## src/rtl/param_fifo.sv

```systemverilog
// Parameterised synchronous FIFO with registered read port, registered occupancy flags
// and one-cycle overflow/underflow pulses.
module param_fifo #(
  parameter int unsigned DATA_WIDTH = 8,
  parameter int unsigned DEPTH      = 16,
  parameter int unsigned AF_LEVEL   = DEPTH - 2,
  parameter int unsigned AE_LEVEL   = 2
) (
  input  logic                  clk,
  input  logic                  rst,
  input  logic                  flush,
  input  logic                  wr_en,
  input  logic [DATA_WIDTH-1:0] wr_data,
  input  logic                  rd_en,
  output logic [DATA_WIDTH-1:0] rd_data,
  output logic                  rd_valid,
  output logic                  full,
  output logic                  empty,
  output logic                  almost_full,
  output logic                  almost_empty,
  output logic [$clog2(DEPTH):0] count,
  output logic                  overflow,
  output logic                  underflow
);

  localparam int unsigned AW = $clog2(DEPTH);
  localparam logic [AW:0]   DepthCnt = (AW+1)'(DEPTH);
  localparam logic [AW:0]   AfLvl    = (AW+1)'(AF_LEVEL);
  localparam logic [AW:0]   AeLvl    = (AW+1)'(AE_LEVEL);
  localparam logic [AW:0]   CntOne   = (AW+1)'(1);
  localparam logic [AW-1:0] PtrOne   = AW'(1);

  logic [DATA_WIDTH-1:0] mem [DEPTH];

  logic [AW-1:0]         wr_ptr_q, wr_ptr_d;
  logic [AW-1:0]         rd_ptr_q, rd_ptr_d;
  logic [AW:0]           count_q, count_d;
  logic [DATA_WIDTH-1:0] rd_data_q;
  logic                  rd_valid_q;
  logic                  full_q, full_d;
  logic                  empty_q, empty_d;
  logic                  af_q, af_d;
  logic                  ae_q, ae_d;
  logic                  ovf_q, ovf_d;
  logic                  udf_q, udf_d;
  logic                  wr_acc, rd_acc;

  // Acceptance is decided from the registered flags, so a full FIFO never writes through
  // a simultaneous read and an empty FIFO never reads through a simultaneous write.
  always_comb begin
    wr_acc   = 1'b0;
    rd_acc   = 1'b0;
    ovf_d    = 1'b0;
    udf_d    = 1'b0;
    wr_ptr_d = wr_ptr_q;
    rd_ptr_d = rd_ptr_q;
    count_d  = count_q;
    if (flush) begin
      wr_ptr_d = '0;
      rd_ptr_d = '0;
      count_d  = '0;
    end else begin
      wr_acc = wr_en & ~full_q;
      rd_acc = rd_en & ~empty_q;
      ovf_d  = wr_en & full_q;
      udf_d  = rd_en & empty_q;
      if (wr_acc) wr_ptr_d = wr_ptr_q + PtrOne;
      if (rd_acc) rd_ptr_d = rd_ptr_q + PtrOne;
      unique case ({wr_acc, rd_acc})
        2'b10:   count_d = count_q + CntOne;
        2'b01:   count_d = count_q - CntOne;
        default: count_d = count_q;
      endcase
    end
    full_d  = (count_d == DepthCnt);
    empty_d = (count_d == '0);
    af_d    = (count_d >= AfLvl);
    ae_d    = (count_d <= AeLvl);
  end

  always_ff @(posedge clk) begin
    if (rst) begin
      wr_ptr_q   <= '0;
      rd_ptr_q   <= '0;
      count_q    <= '0;
      rd_data_q  <= '0;
      rd_valid_q <= 1'b0;
      full_q     <= 1'b0;
      empty_q    <= 1'b1;
      af_q       <= 1'b0;
      ae_q       <= 1'b1;
      ovf_q      <= 1'b0;
      udf_q      <= 1'b0;
    end else begin
      wr_ptr_q   <= wr_ptr_d;
      rd_ptr_q   <= rd_ptr_d;
      count_q    <= count_d;
      rd_valid_q <= rd_acc;
      full_q     <= full_d;
      empty_q    <= empty_d;
      af_q       <= af_d;
      ae_q       <= ae_d;
      ovf_q      <= ovf_d;
      udf_q      <= udf_d;
      if (rd_acc) rd_data_q <= mem[rd_ptr_q];
    end
  end

  // Storage is never cleared; the pointers alone decide which entries are readable.
  always_ff @(posedge clk) begin
    if (wr_acc && !rst) mem[wr_ptr_q] <= wr_data;
  end

  assign rd_data      = rd_data_q;
  assign rd_valid     = rd_valid_q;
  assign full         = full_q;
  assign empty        = empty_q;
  assign almost_full  = af_q;
  assign almost_empty = ae_q;
  assign count        = count_q;
  assign overflow     = ovf_q;
  assign underflow    = udf_q;

endmodule
```

## config.mk

```make
export PLATFORM = ihp-sg13g2
export DESIGN_NAME = param_fifo
export DESIGN_NICKNAME = d
export VERILOG_FILES = /design/src/rtl/param_fifo.sv
export SDC_FILE = /design/constraint.sdc
export NUM_CORES = 1
export LEC_CHECK = 0
export BUFFER_PORTS_ARGS = -buffer_cell sg13g2_buf_2
export CAP_MARGIN = 20
export CORE_MARGIN = 17
export CORE_UTILIZATION = 39
export CTS_CLUSTER_DIAMETER = 30
export DETAILED_ROUTE_END_ITERATION = 6
export PLACE_DENSITY = 0.6
export SETUP_SLACK_MARGIN = 0.5
export SYNTH_ARGS = -nofsm -noshare
export SYNTH_HDL_FRONTEND = slang
export SYNTH_SLANG_ARGS = --single-unit
```

## constraint.sdc

```tcl
create_clock -name clk -period 1.2 [get_ports clk]
set_clock_uncertainty 0.1 [all_clocks]
set_input_delay 0.24 -clock clk [delete_from_list [all_inputs] [get_ports clk]]
set_output_delay 0.24 -clock clk [all_outputs]
set_load 0.05 [all_outputs]
```

==> After elaboration in Yosys (flattened, before gate mapping) <==
Memory sizes are Yosys's and may differ from the RTL's. A register that Yosys moved wholly into a read port is not among the register bits.
Index checks and enable logic that the tools add are counted.
{ "totals": {"ff_bits": 20, "ram_bits": 128, "in_bits": 13, "output_inout_bits": 20, "memories": 1} }
{ "op_classes": {"n_addsub": 4, "order_cmp": 2, "n_eq_ne": 3, "muxes": 6, "bitwise_logic": 6, "reduce_logical": 4} }
{ "memory_table": {"columns": ["memory", "depth", "width", "rd", "rd_ports_with_merged_regs", "write_ports", "line_no", "source"], "rows": [
  ["mem", 16, 8, 1, 1, 1, "33", "logic [DATA_WIDTH-1:0] mem [DEPTH];"]
]} }
{ "op_table": {"columns": ["operator", "n"], "rows": [
  ["$pmux W5 S2", 1],
  ["$add A4 B1 Y4 const B", 2],
  ["$add A5 B1 Y5 const B", 1],
  ["$eq A5 B5 Y1 const B", 1],
  ["$ge A5 B4 Y1 const B", 1],
  ["$le A5 B2 Y1 const B", 1],
  ["$logic_not A5 Y1", 1],
  ["$mux W5", 1],
  ["$sub A5 B1 Y5 const B", 1],
  ["$and A1 B1 Y1", 4],
  ["$mux W1", 4],
  ["$eq A2 B1 Y1 const B", 1],
  ["$eq A2 B2 Y1 const B", 1],
  ["$not A1 Y1", 2],
  ["$reduce_or A2 Y1", 1],
  ["$logic_and A1 B1 Y1", 1],
  ["$logic_not A1 Y1", 1]
]} }

==> Logic depth before layout (Yosys ltp) <==
Gate-level depths: netlist of run 1.
{ "depth": {"ltp_word": 6, "mapped_depth": 7} }

==> Worst setup path after synthesis of run 1 <==
Ideal clock, no wire load.
{ "synth_path": {"path_type": "register to register", "from": "register count_q[2] (netlist: count[2])", "to": "register full_q (netlist: full)", "arrival_ps": 1158, "slack_ps": -177, "path_stages_with_launch": 7, "n_path_buf": 1, "path_cell_list": "dfrbpq_1 > buf_8 > or3_2 > or4_2 > and3_1 > nor3_1 > and3_1"} }
{ "synth_via": {"elab_chain_len": 4, "word_cells_on_any_way": 5} }
{ "synth_lines": {"columns": ["element", "line_no", "source"], "rows": [
  ["start: declaration", "37", "logic [AW:0] count_q, count_d;"],
  ["start signal: assignment", "97", "count_q <= count_d;"],
  ["$sub A5 B1 Y5 or $add A5 B1 Y5 (tied branches)", "71, 70", null],
  ["$pmux W5 S2 (*)", "69", "unique case ({wr_acc, rd_acc})"],
  ["$mux W5 (*)", "58", "if (flush) begin"],
  ["$eq A5 B5 Y1 (*)", "75", "full_d = (count_d == DepthCnt);"],
  ["end signal: assignment", "99", "full_q <= full_d;"],
  ["end: declaration", "40", "logic full_q, full_d;"]
]} }
Mark *: on every way between the ends. The rest lies on a longest branch, timed or not.
A chain may end at the register's enable or synchronous reset.

==> Worst setup path in the final report of run 1 <==
{ "layout_path": {"from": "register full_q (netlist: full)", "to": "register ae_q (netlist: almost_empty)"} }
{ "layout_via": {"elab_chain_len": 6, "word_cells_on_any_way": 7} }
{ "layout_lines": {"columns": ["element", "line_no", "source"], "rows": [
  ["$not A1 Y1 (*)", "63", "wr_acc = wr_en & ~full_q;"],
  ["$and A1 B1 Y1 (*)", "63", null],
  ["$eq A2 B1 Y1 or $eq A2 B2 Y1 (tied branches)", "69", null],
  ["$pmux W5 S2 (*)", "69", null],
  ["$mux W5 (*)", "58", null],
  ["$le A5 B2 Y1 (*)", "78", "ae_d = (count_d <= AeLvl);"],
  ["end signal: assignment", "91", "ae_q <= 1'b1;"],
  ["end signal: assignment", "102", "ae_q <= ae_d;"],
  ["end: declaration", "43", "logic ae_q, ae_d;"]
]} }
Marked as above.

==> results.md, run 1 <==
- Total GRT Usage: 0.07042
- Fin worst setup slack: -0.06998 ns
- Area of the multi-input gates: 0.005289 mm2
- Max-capacitance violation count: 0
- First-pass GRT wire length: 38210 um
- Setup crit end kind: register
- Worst skew pair latency: 0.37 ns
- WL final: 24850 um
- Net Sw Power: 0.002170 W
- Die W: 218.8 um
- Int Pwr: 0.01159 W
- DR vias/cell: 5.653
- Avg Synthesized Cell Area: 25.09 um2
- Largest net degree at the start of global routing: 17
- Flop pwr share: 0.531
- Clock Power Share: 0.421
- Slew headroom: 0.8978
- Final period utilization: 1.058
- DRT iter0 DRCs: 235
- Final #Nets: 879
- RSZ-0062 raised after global routing: true
- Post-DR wirelength/cell: 28.53 um
- Routed via count: 4924
- Clk sinks: 156
- Fraction of synthesized area in multiplexers: 0.2687
- Crit path launch type: register
- Synth unique cells: 37
- Worst-margin pin slew: 0.2561 ns
- Final Power: 0.01376 W
- TritonRoute pass-1 iters: 4
- Register area: 0.007673 mm2
- Total Neg Setup Slack: -2.506 ns
- Remaining DRCs: 0
- Top_reg_cell synth: dfrbpq_1
- Initial antenna violation count: 0
- DPL Wire Length: 16690 um
- Switching part of the total: 0.1577
- Cell count after synthesis: 531
- Ant. Diodes: 0
- Grt Metal4 use: 0
- Clock Tree Buf Depth: 3
- Initial Utilization: 0.3983
- GPL Wtd Cong: 0.4486
- Combinational group share of total power: 0.048
- Peak supply drop: 6.924 mV
- Outcome: finished with violations
- CP max FO: 4
- Peak Freq: 0.7874 GHz
- Die Footprint: 0.04788 mm2
- Worst hold path type: primary input to register
- Hold violation count in the final report: 0
- Largest family of logic cells by synthesized area: multiplexers
- GR Util Metal2: 0.1719
- Pre-CTS WS: -0.2556 ns
- GRT overflow: 0
- IO Count: 33
- Fillers: 1722
- H-tree level count: 5
- Synth Register Bits: 156
- Metal3 Use GR: 0.1157
- Slew Viols, Final: 0
- Xor and xnor area share after synthesis: 0.01308
- Synthesized area: 0.01332 mm2
- Core area: 0.03344 mm2
- Pwr per Cell Area: 750.0 mW/mm2
- Port bufs: 32
- Setup CP Type: register to register
- Worst Path Required: 1.35 ns
- Violated checks: max-fanout violations, negative setup slack
- GR peak layer: Metal2
- Routed Antenna Nets: 0
- Sequential area share after synthesis: 0.5737
- Final setup viols: 99
- Fin cells: 871
- Root buf cell: buf_8
- Placed cells: 767
- Max-fanout violation count: 1
- CTS tree: done
- Crit path arrival time: 1.42 ns
- Clock slew at reported path FFs: 0.03 ns
- Die Height: 218.8 um
- # Taps: 0
- Compound-gate portion of the synthesized area: 0.03659
- Most frequent cells in the layout: tiehi, dfrbpq_1, mux2_1
- Commonest non-fill, non-tap cell in the layout: tiehi
- Vias in the first global route: 5513
- P&R area growth vs syn: 37.76%
- Pleak: 1099 nW
- Post-synthesis simple-gate area fraction: 0.06484
- Total CTS buffers: 49
- Fraction of layout cells with a size suffix above 1: 0.2423
- Final Critical Period: 1.270 ns
- Row cnt: 48
- YS warnings: 1
## cell type report
cell class | count | area share
flip-flops and latches | 156 | 0.4181
inverters | 5 | 0.001483
clock inverters | 4 | 0.001186
repair buffers | 184 | 0.1461
clock buffers | 52 | 0.08315
tie cells | 156 | 0.06170
multi-input cells | 314 | 0.2882
## worst paths after layout
path / from / to / slack [ns] / depth (start not counted)
max: full / almost_empty / -0.07 / 9
min: wr_data[2] / mem[5][2] / 0.01 / 2
max reg2reg: full / almost_empty / -0.07 / 9
min reg2reg: mem[2][4] / mem[2][4] / 0.21 / 1
## critical path, cell delays in order (launching register included)
cell and delay (ns):
dfrbpq_2 0.18, nand2b_2 0.15, buf_2 0.11, nand3b_1 0.06
buf_1 0.08, buf_1 0.07, buf_2 0.07, a21oi_2 0.05
a221oi_1 0.11, a21o_1 0.15
## repair_timing
| item | in CTS | in global routing |
|---|---|---|
| setup buffers | 22 | 17 |
| setup endpoints to repair | 173 | 174 |
| hold buffers | 9 | 0 |
| hold endpoints to repair | 12 | 0 |
| pin swaps | 29 | 22 |
| gates resized for setup | 108 | 26 |
## cells by family (layout without fill, tap and decap cells)
kind of cell           Yosys count  after routing
XOR/XNOR                        12             12
buffers and inverters           60            245
multiplexers                   162            162
AO/OA/AOI/OAI                   47             47
other                            1            156
flip-flops                     156            156
AND/OR/NAND/NOR                 93             93
## stage by stage
stage	utilization	area, um2	hold WS (ns)
2_1_floorplan	-	14780	0.1985
3_3_place_gp	0.4614	15430	0.1913
3_5_place_dp	0.4614	15430	0.1976
4_1_cts	0.5392	18030	0.0006938
5_1_grt	0.5487	18350	0.00009368
6_report	0.5487	18350	0.009887
## layer usage
metal | share of wire | vias to the layer above | routed length (um)
Metal3 | 0.44 | 74 | 11040
Metal1 | - | 2605 | -
Metal5 | 0 | - | 0
Metal2 | 0.54 | 2245 | 13420
Metal4 | 0.016 | 0 | 386
## synthesized netlist by cell type, types with 7 or more instances
cell type / count / area share
buf_1: 30 / 0.016
a21oi_1: 20 / 0.014
buf_4: 12 / 0.013
mux4_1: 32 / 0.092
mux2_1: 129 / 0.18
nand2_1: 13 / 0.0071
nand3_1: 7 / 0.0048
a22oi_1: 16 / 0.013
buf_2: 11 / 0.0075
dfrbpq_1: 156 / 0.57
nor2_1: 31 / 0.017
nor2b_1: 9 / 0.0061
## power by group through the flow
stage	logic, W	clock network, W	registers (W)
6_report	0.000654	0.00579	0.00732
5_1_grt	0.000713	0.00609	0.00732
4_1_cts	0.000619	0.00585	0.00731
3_5_place_dp	0.000521	0	0.00737
3_3_place_gp	0.000515	0	0.00736
2_1_floorplan	0.000377	0	0.00737
## registers in the layout, indices dropped and copies added (netlist names)
signal and cells:
almost_full 1, overflow 1, empty 1, wr_ptr_q 4, full 1, count 5, almost_empty 1, rd_valid 1
rd_ptr_q 4, mem 128, rd_data 8, underflow 1
No activity file was read; power rests on OpenSTA's default activity.
==> inputs of run 2 (changes only) <==
- CELL_PAD_IN_SITES_DETAIL_PLACEMENT: unset -> 2
- CELL_PAD_IN_SITES_GLOBAL_PLACEMENT: unset -> 2
- PLACE_DENSITY: 0.6 -> 0.74
==> run 2 against run 1 <==
  * The run still ends with max-fanout violations, negative setup slack unresolved
  * Register-to-register slack lost 0.19 ns
  * Via count grew 5.8%
  * Fmax shrank 13%
  * First-iteration DRC count grew 17%
  * Highest routed layer unchanged
==> results.md, run 2 (same netlist as run 1, synthesis figures left out) <==
- Outcome: finished with violations (unchanged)
- Violated checks: max-fanout violations, negative setup slack (unchanged)
- CTS tree: done (unchanged)
- Slew headroom: 0.9010 (was 0.8978)
- DR vias/cell: 5.955 (was 5.653)
- Die Footprint: 0.04788 mm2 (unchanged)
- Total GRT Usage: 0.08249 (was 0.07042)
- RR Endpoint: full (was almost_empty)
- CP max FO: 5 (was 4)
- Final #Nets: 884 (was 879)
- Total CTS buffers: 49 (unchanged)
- CP max-delay cell: or4_2 (was dfrbpq_2)
- Max reg flops: 128 (unchanged)
- # Taps: 0 (unchanged)
- DRT iter0 DRCs: 276 (was 235)
- Clock slew at reported path FFs: 0.03 ns (about the same)
- Routed via count: 5211 (was 4924)
- Post-route cell area: 0.01858 mm2 (was 0.01835 mm2)
- WL final: 32290 um (was 24850 um)
- Die W: 218.8 um (unchanged)
- Peak supply drop: 12.61 mV (was 6.924 mV)
- Final Critical Period: 1.460 ns (was 1.270 ns)
- Root buf cell: buf_8 (unchanged)
- Crit path arrival time: 1.61 ns (was 1.42 ns)
- Final setup viols: 147 (was 99)
- R2r setup slk: -0.26 ns (was -0.07 ns)
- Initial antenna violation count: 0 (unchanged)
- Setup CP Type: register to register (unchanged)
- Worst hold path type: primary input to register (unchanged)
- Largest net degree at the start of global routing: 17 (unchanged)
- Row cnt: 48 (unchanged)
- DPL Wire Length: 19700 um (was 16690 um)
- Hold path startpoint: wr_data[5] (was wr_data[2])
- CP Cell Sequence: buf_1, nand2b_2, buf_8, or4_2, and3_1, nor3_2, and3_1 (was nand2b_2, buf_2, nand3b_1, buf_1, buf_1, buf_2, a21oi_2, a221oi_1, a21o_1)
- First-pass GRT wire length: 44500 um (was 38210 um)
- Clk sinks: 156 (unchanged)
- Area of the multi-input gates: 0.005313 mm2 (was 0.005289 mm2)
- Register area: 0.007680 mm2 (was 0.007673 mm2)
- Post-DR wirelength/cell: 36.90 um (was 28.53 um)
- Crit path launch type: register (unchanged)
- Max incr delay on CP: 0.23 ns (was 0.18 ns)
- Worst-margin pin slew: 0.2481 ns (was 0.2561 ns)
- Most frequent cells in the layout: tiehi, dfrbpq_1, mux2_1 (unchanged)
- Commonest non-fill, non-tap cell in the layout: tiehi (unchanged)
- Slew Viols, Final: 0 (unchanged)
- Core Util, Final: 0.5554 (was 0.5487)
- Core area: 0.03344 mm2 (unchanged)
- Final period utilization: 1.217 (was 1.058)
- Setup crit end kind: register (unchanged)
- Crit-path most repeated cell: and3_1
- Top Family by Delay on Critical Path: simple AND/OR/NAND/NOR gates (was buffers and inverters)
- Die Height: 218.8 um (unchanged)
- Ant. Diodes: 0 (unchanged)
- Hold violation count in the final report: 0 (unchanged)
- Cell Area, Placed: 0.01546 mm2 (was 0.01543 mm2)
- Worst Path Required: 1.35 ns (about the same)
- Fillers: 1821 (was 1722)
- Peak Freq: 0.6849 GHz (was 0.7874 GHz)
- Fin worst setup slack: -0.2600 ns (was -0.06998 ns)
- Pwr per Cell Area: 748.9 mW/mm2 (was 750.0 mW/mm2)
- Reg2reg path depth: 7 (was 9)
- GPL Wtd Cong: 0.4494 (was 0.4486)
- RSZ-0062 raised after global routing: true (unchanged)
- Worst skew pair latency: 0.38 ns (was 0.37 ns)
- Port bufs: 32 (unchanged)
- H-tree level count: 5 (unchanged)
- GRT overflow: 0 (unchanged)
- Clock Tree Buf Depth: 3 (unchanged)
- P&R area growth vs syn: 39.44% (was 37.76%)
- Max-fanout violation count: 1 (unchanged)
- Max-capacitance violation count: 0 (unchanged)
- Initial Utilization: 0.3983 (unchanged)
- Fraction of layout cells with a size suffix above 1: 0.2583 (was 0.2423)
- Routed Antenna Nets: 0 (unchanged)
- Pleak: 1080 nW (was 1099 nW)
- Hold Path Depth: 2 (unchanged)
- Remaining DRCs: 0 (unchanged)
- Vias in the first global route: 5780 (was 5513)
- Hold-critical path endpoint: mem[3][5] (was mem[5][2])
- Worst r2r src: full (unchanged)
- TritonRoute pass-1 iters: 4 (unchanged)
- IO Count: 33 (unchanged)
- Biggest register: mem (unchanged)
- Buf/Inv on CP: 2 (was 4)
run 2: timing repair:
item	in CTS	in global routing
pin swaps	38	24
hold buffers	8	0
setup buffers	24	21
endpoints found under the hold margin	8	0
resized for setup	116	40
endpoints found under the setup margin	174	176
run 2: worst max path at each step:
stage / cells after the start / startpoint / to
finish: 7 / full / full
floorplan: 6 / count[2] / full
global route: 7 / full / full
detailed placement: 7 / wr_en / almost_full
CTS: 7 / full / almost_full
global placement: 7 / wr_en / almost_full
run 2: where the power goes:
part / internal (W) / switching, W
Sequential: 0.00725 / 0.0000680
Combinational: 0.000377 / 0.000367
Clock: 0.00398 / 0.00186
Total: 0.0116 / 0.00230
run 2: per-layer routing:
layer	part of all wire	track usage	routed length, um	vias up
Metal5	0	0	0	-
Metal4	0.016	0	505	0
Metal3	0.41	0.1268	13300	46
Metal2	0.57	0.2124	18480	2547
Metal1	-	-	-	2618
run 2: final cells by class:
class,count,share of cell area
Multi-Input combinational cell,314,0.2860
Inverter,5,0.001465
Clock buffer,51,0.08175
Tie cell,156,0.06095
Timing Repair Buffer,189,0.1552
Clock inverter,4,0.001172
Sequential cell,156,0.4135
run 2: stage by stage:
| stage | setup slack, ns | total power [W] | cells | setup TNS, ns | hold WS (ns) |
|---|---|---|---|---|---|
| CTS | -0.1566 | 0.01377 | 854 | -9.296 | 0.0009978 |
| finish | -0.2600 | 0.01391 | 875 | -21.06 | 0.02161 |
| global placement | -0.2476 | 0.007893 | 767 | -20.12 | 0.1888 |
| detailed placement | -0.2696 | 0.007918 | 767 | -24.72 | 0.1972 |
| global route | -0.3218 | 0.01428 | 875 | -35.87 | 0.006921 |
| floorplan | -0.06510 | 0.007747 | 686 | -3.289 | 0.1985 |
==> inputs of run 3 (changes only) <==
- ABC_AREA: unset -> 1
- CORE_UTILIZATION: 39 -> 37
- PLACE_DENSITY: 0.74 -> 0.83
==> run 3 against run 2 <==
  * The flow still finishes with violations (max-fanout violations, negative setup slack)
  * Cell count up 37%
  * First-iteration DRC count rose to 2.9 times the previous value
  * Register-to-register slack worse by 0.12 ns
  * Clock power up 4.4%
  * Synthesized cell count up 53%
  * Largest cell class unchanged
  * Largest power group unchanged
==> results.md, run 3 <==
- Crit-path most repeated cell: buf_8 (was and3_1)
- Clock Tree Buf Depth: 3 (unchanged)
- Port bufs: 32 (unchanged)
- First-pass GRT wire length: 65080 um (was 44500 um)
- Hold violation count in the final report: 0 (unchanged)
- Routed via count: 8118 (was 5211)
- Fillers: 2048 (was 1821)
- Outcome: finished with violations (unchanged)
- RSZ-0062 raised after global routing: true (unchanged)
- Reg2reg path depth: 10 (was 7)
- Vias in the first global route: 7826 (was 5780)
- Compound-gate portion of the synthesized area: 0.1561 (was 0.03659)
- Xor and xnor area share after synthesis: 0.003277 (was 0.01308)
- Violated checks: max-fanout violations, negative setup slack (unchanged)
- Initial Utilization: 0.3794 (was 0.3983)
- Row cnt: 49 (was 48)
- CP Cell Sequence: inv_4, nand2_2, buf_8, nor2_2, inv_2, nor3_2, buf_8, nand2_2, buf_8, o21ai_1 (was buf_1, nand2b_2, buf_8, or4_2, and3_1, nor3_2, and3_1)
- Hold Path Depth: 3 (was 2)
- Core Util, Final: 0.5610 (was 0.5554)
- Die Footprint: 0.04996 mm2 (was 0.04788 mm2)
- Post-DR wirelength/cell: 44.15 um (was 36.90 um)
- Die W: 223.5 um (was 218.8 um)
- Ant. Diodes: 0 (unchanged)
- Synth Register Bits: 156 (unchanged)
- Max-capacitance violation count: 0 (unchanged)
- Worst skew pair latency: 0.40 ns (was 0.38 ns)
- Slew headroom: 0.8846 (was 0.9010)
- Post-synth top area share: 0.5750 (was 0.5737)
- RR Endpoint: mem[13][5] (was full)
- Area of the multi-input gates: 0.005340 mm2 (was 0.005313 mm2)
- Cell count after synthesis: 811 (was 531)
- Dominant cell type by area after synthesis: dfrbpq_1 (unchanged)
- DRT iter0 DRCs: 807 (was 276)
- GPL Wtd Cong: 0.4734 (was 0.4494)
- GRT overflow: 0 (unchanged)
- Largest net degree at the start of global routing: 17 (unchanged)
- Slew Viols, Final: 0 (unchanged)
- Register area: 0.007682 mm2 (was 0.007680 mm2)
- Final Power: 0.01441 W (was 0.01391 W)
- Crit path launch type: register (unchanged)
- WL final: 52980 um (was 32290 um)
- Top Family by Delay on Critical Path: simple AND/OR/NAND/NOR gates (unchanged)
- Final #Nets: 1210 (was 884)
- Peak Freq: 0.6347 GHz (was 0.6849 GHz)
- IO Count: 33 (unchanged)
- Initial antenna violation count: 0 (unchanged)
- Remaining DRCs: 0 (unchanged)
- Core area: 0.03503 mm2 (was 0.03344 mm2)
- Fin worst setup slack: -0.3754 ns (was -0.2600 ns)
- Hold-critical path endpoint: mem[15][6] (was mem[3][5])
- Clock slew at reported path FFs: 0.03 ns (about the same)
- Most frequent cells in the layout: tiehi, o21ai_1, dfrbpq_1 (was tiehi, dfrbpq_1, mux2_1)
- DR vias/cell: 6.765 (was 5.955)
- CP max FO: 5 (unchanged)
- Fraction of synthesized area in multiplexers: 0 (was 0.2687)
- CTS tree: done (unchanged)
- Buf/Inv on CP: 5 (was 2)
- DPL Wire Length: 24920 um (was 19700 um)
- H-tree level count: 5 (unchanged)
- Final period utilization: 1.313 (was 1.217)
- Avg Synthesized Cell Area: 16.39 um2 (was 25.09 um2)
- Worst hold path type: primary input to register (unchanged)
- Crit path arrival time: 1.71 ns (was 1.61 ns)
- CP max-delay cell: dfrbpq_2 (was or4_2)
- Synth unique cells: 29 (was 37)
- Synth top area cells: dfrbpq_1, o21ai_1, nand2_1 (was dfrbpq_1, mux2_1, mux4_1)
- Clk sinks: 156 (unchanged)
- Final setup viols: 148 (was 147)
- R2r setup slk: -0.38 ns (was -0.26 ns)
- Die Height: 223.5 um (was 218.8 um)
- Post-synthesis simple-gate area fraction: 0.2115 (was 0.06484)
- Fraction of layout cells with a size suffix above 1: 0.3067 (was 0.2583)
- Max incr delay on CP: 0.20 ns (was 0.23 ns)
- Pleak: 1110 nW (was 1080 nW)
- Cell Area, Placed: 0.01613 mm2 (was 0.01546 mm2)
- Total CTS buffers: 49 (unchanged)
- Setup crit end kind: register (unchanged)
- Largest family of logic cells by synthesized area: simple AND/OR/NAND/NOR gates (was multiplexers)
- Pwr per Cell Area: 733.2 mW/mm2 (was 748.9 mW/mm2)
- Commonest non-fill, non-tap cell in the layout: tiehi (unchanged)
- Dominant cell by count in the synthesized netlist: nand2_1 (was dfrbpq_1)
- Routed Antenna Nets: 0 (unchanged)
- Worst-margin pin slew: 0.2894 ns (was 0.2481 ns)
- TritonRoute pass-1 iters: 5 (was 4)
- Post-synth top cells: nand2_1, dfrbpq_1, o21ai_1 (was dfrbpq_1, mux2_1, mux4_1)
- Biggest register: mem (unchanged)
- Max-fanout violation count: 1 (unchanged)
- Final Critical Period: 1.575 ns (was 1.460 ns)
- Synthesized area: 0.01329 mm2 (was 0.01332 mm2)
- YS warnings: 1 (unchanged)
- Post-route cell area: 0.01965 mm2 (was 0.01858 mm2)
- Worst r2r src: full (unchanged)
- Total GRT Usage: 0.1163 (was 0.08249)
- Root buf cell: buf_8 (unchanged)
- # Taps: 0 (unchanged)
- P&R area growth vs syn: 47.85% (was 39.44%)
- Hold path startpoint: wr_data[6] (was wr_data[5])
- Max reg flops: 128 (unchanged)
- Setup CP Type: register to register (unchanged)
- Sequential area share after synthesis: 0.5750 (was 0.5737)
- Peak supply drop: 14.13 mV (was 12.61 mV)
- Top_reg_cell synth: dfrbpq_1 (unchanged)
- Worst Path Required: 1.33 ns (was 1.35 ns)
[run 3: changes by cell type after synthesis, sizes merged, moves of 6 or more]
cell	delta
nor2	+6
nand3	+51
inv	+37
a221oi	+10
mux4	-32
nand2b	+42
o21ai	+146
nand2	+168
mux2	-130
a21oi	+23
nor2b	-7
[run 3: metrics by stage]
step                TNS (ns)  setup WS, ns  std cells  hold slack [ns]
global route          -35.06       -0.4270       1200          0.02639
floorplan             -2.462      -0.08214        966           0.1656
global placement      -7.837       -0.2111       1095           0.1746
finish                -30.08       -0.3754       1200          0.05815
detailed placement    -13.37       -0.2464       1095           0.1808
CTS                   -8.724       -0.1884       1176         0.004013
[run 3: area by class of cell]
| class | instances | area share |
|---|---|---|
| multi-input combinational | 562 | 0.2717 |
| clock inverter | 4 | 0.001108 |
| inverter | 42 | 0.01533 |
| clock buffer | 50 | 0.07692 |
| timing repair buffer | 230 | 0.1863 |
| sequential | 156 | 0.3910 |
| tie | 156 | 0.05762 |
[run 3: how the worst max path moves through the flow]
stage	start	endpoint	slack, ns	cells past startpoint
finish	full	mem[13][5]	-0.38	10
global placement	rd_en	full	-0.21	12
CTS	rd_ptr_q[0]	rd_data[2]	-0.19	11
floorplan	full	almost_full	-0.08	12
detailed placement	rd_en	almost_full	-0.25	12
global route	empty	empty	-0.43	10
[run 3: what timing repair did]
item,CTS,global route
setup endpoints to repair,174,175
endpoints found under the hold margin,4,1
setup buffers,24,23
pin swaps,22,42
hold buffers,3,1
gates resized for setup,164,83
[run 3: per-layer routing]
metal   vias up  routed length, um  track usage
Metal1     3488                  -            -
Metal5        -                 22            0
Metal4        5               5220      0.01218
Metal2     4170              29340       0.3221
Metal3      455              18390       0.1519
[run 3: cells by family (layout without fill, tap and decap cells)]
family,Yosys count,after routing
XOR/XNOR,3,3
flip-flops,156,156
AND/OR/NAND/NOR,341,341
buffers and inverters,92,326
AO/OA/AOI/OAI,218,218
other,1,156
[run 3: worst reg2reg max path, stage by stage (launching register included)]
cell      delay (ns)
dfrbpq_2        0.20
inv_4           0.03
nand2_2         0.09
buf_8           0.11
nor2_2          0.10
inv_2           0.08
nor3_2          0.14
buf_8           0.12
nand2_2         0.16
buf_8           0.14
o21ai_1         0.17
[run 3: where the power goes]
group          internal [W]  total, W  switching, W
clock network       0.00398   0.00611       0.00212
registers           0.00726   0.00735     0.0000887
logic              0.000358  0.000948      0.000590
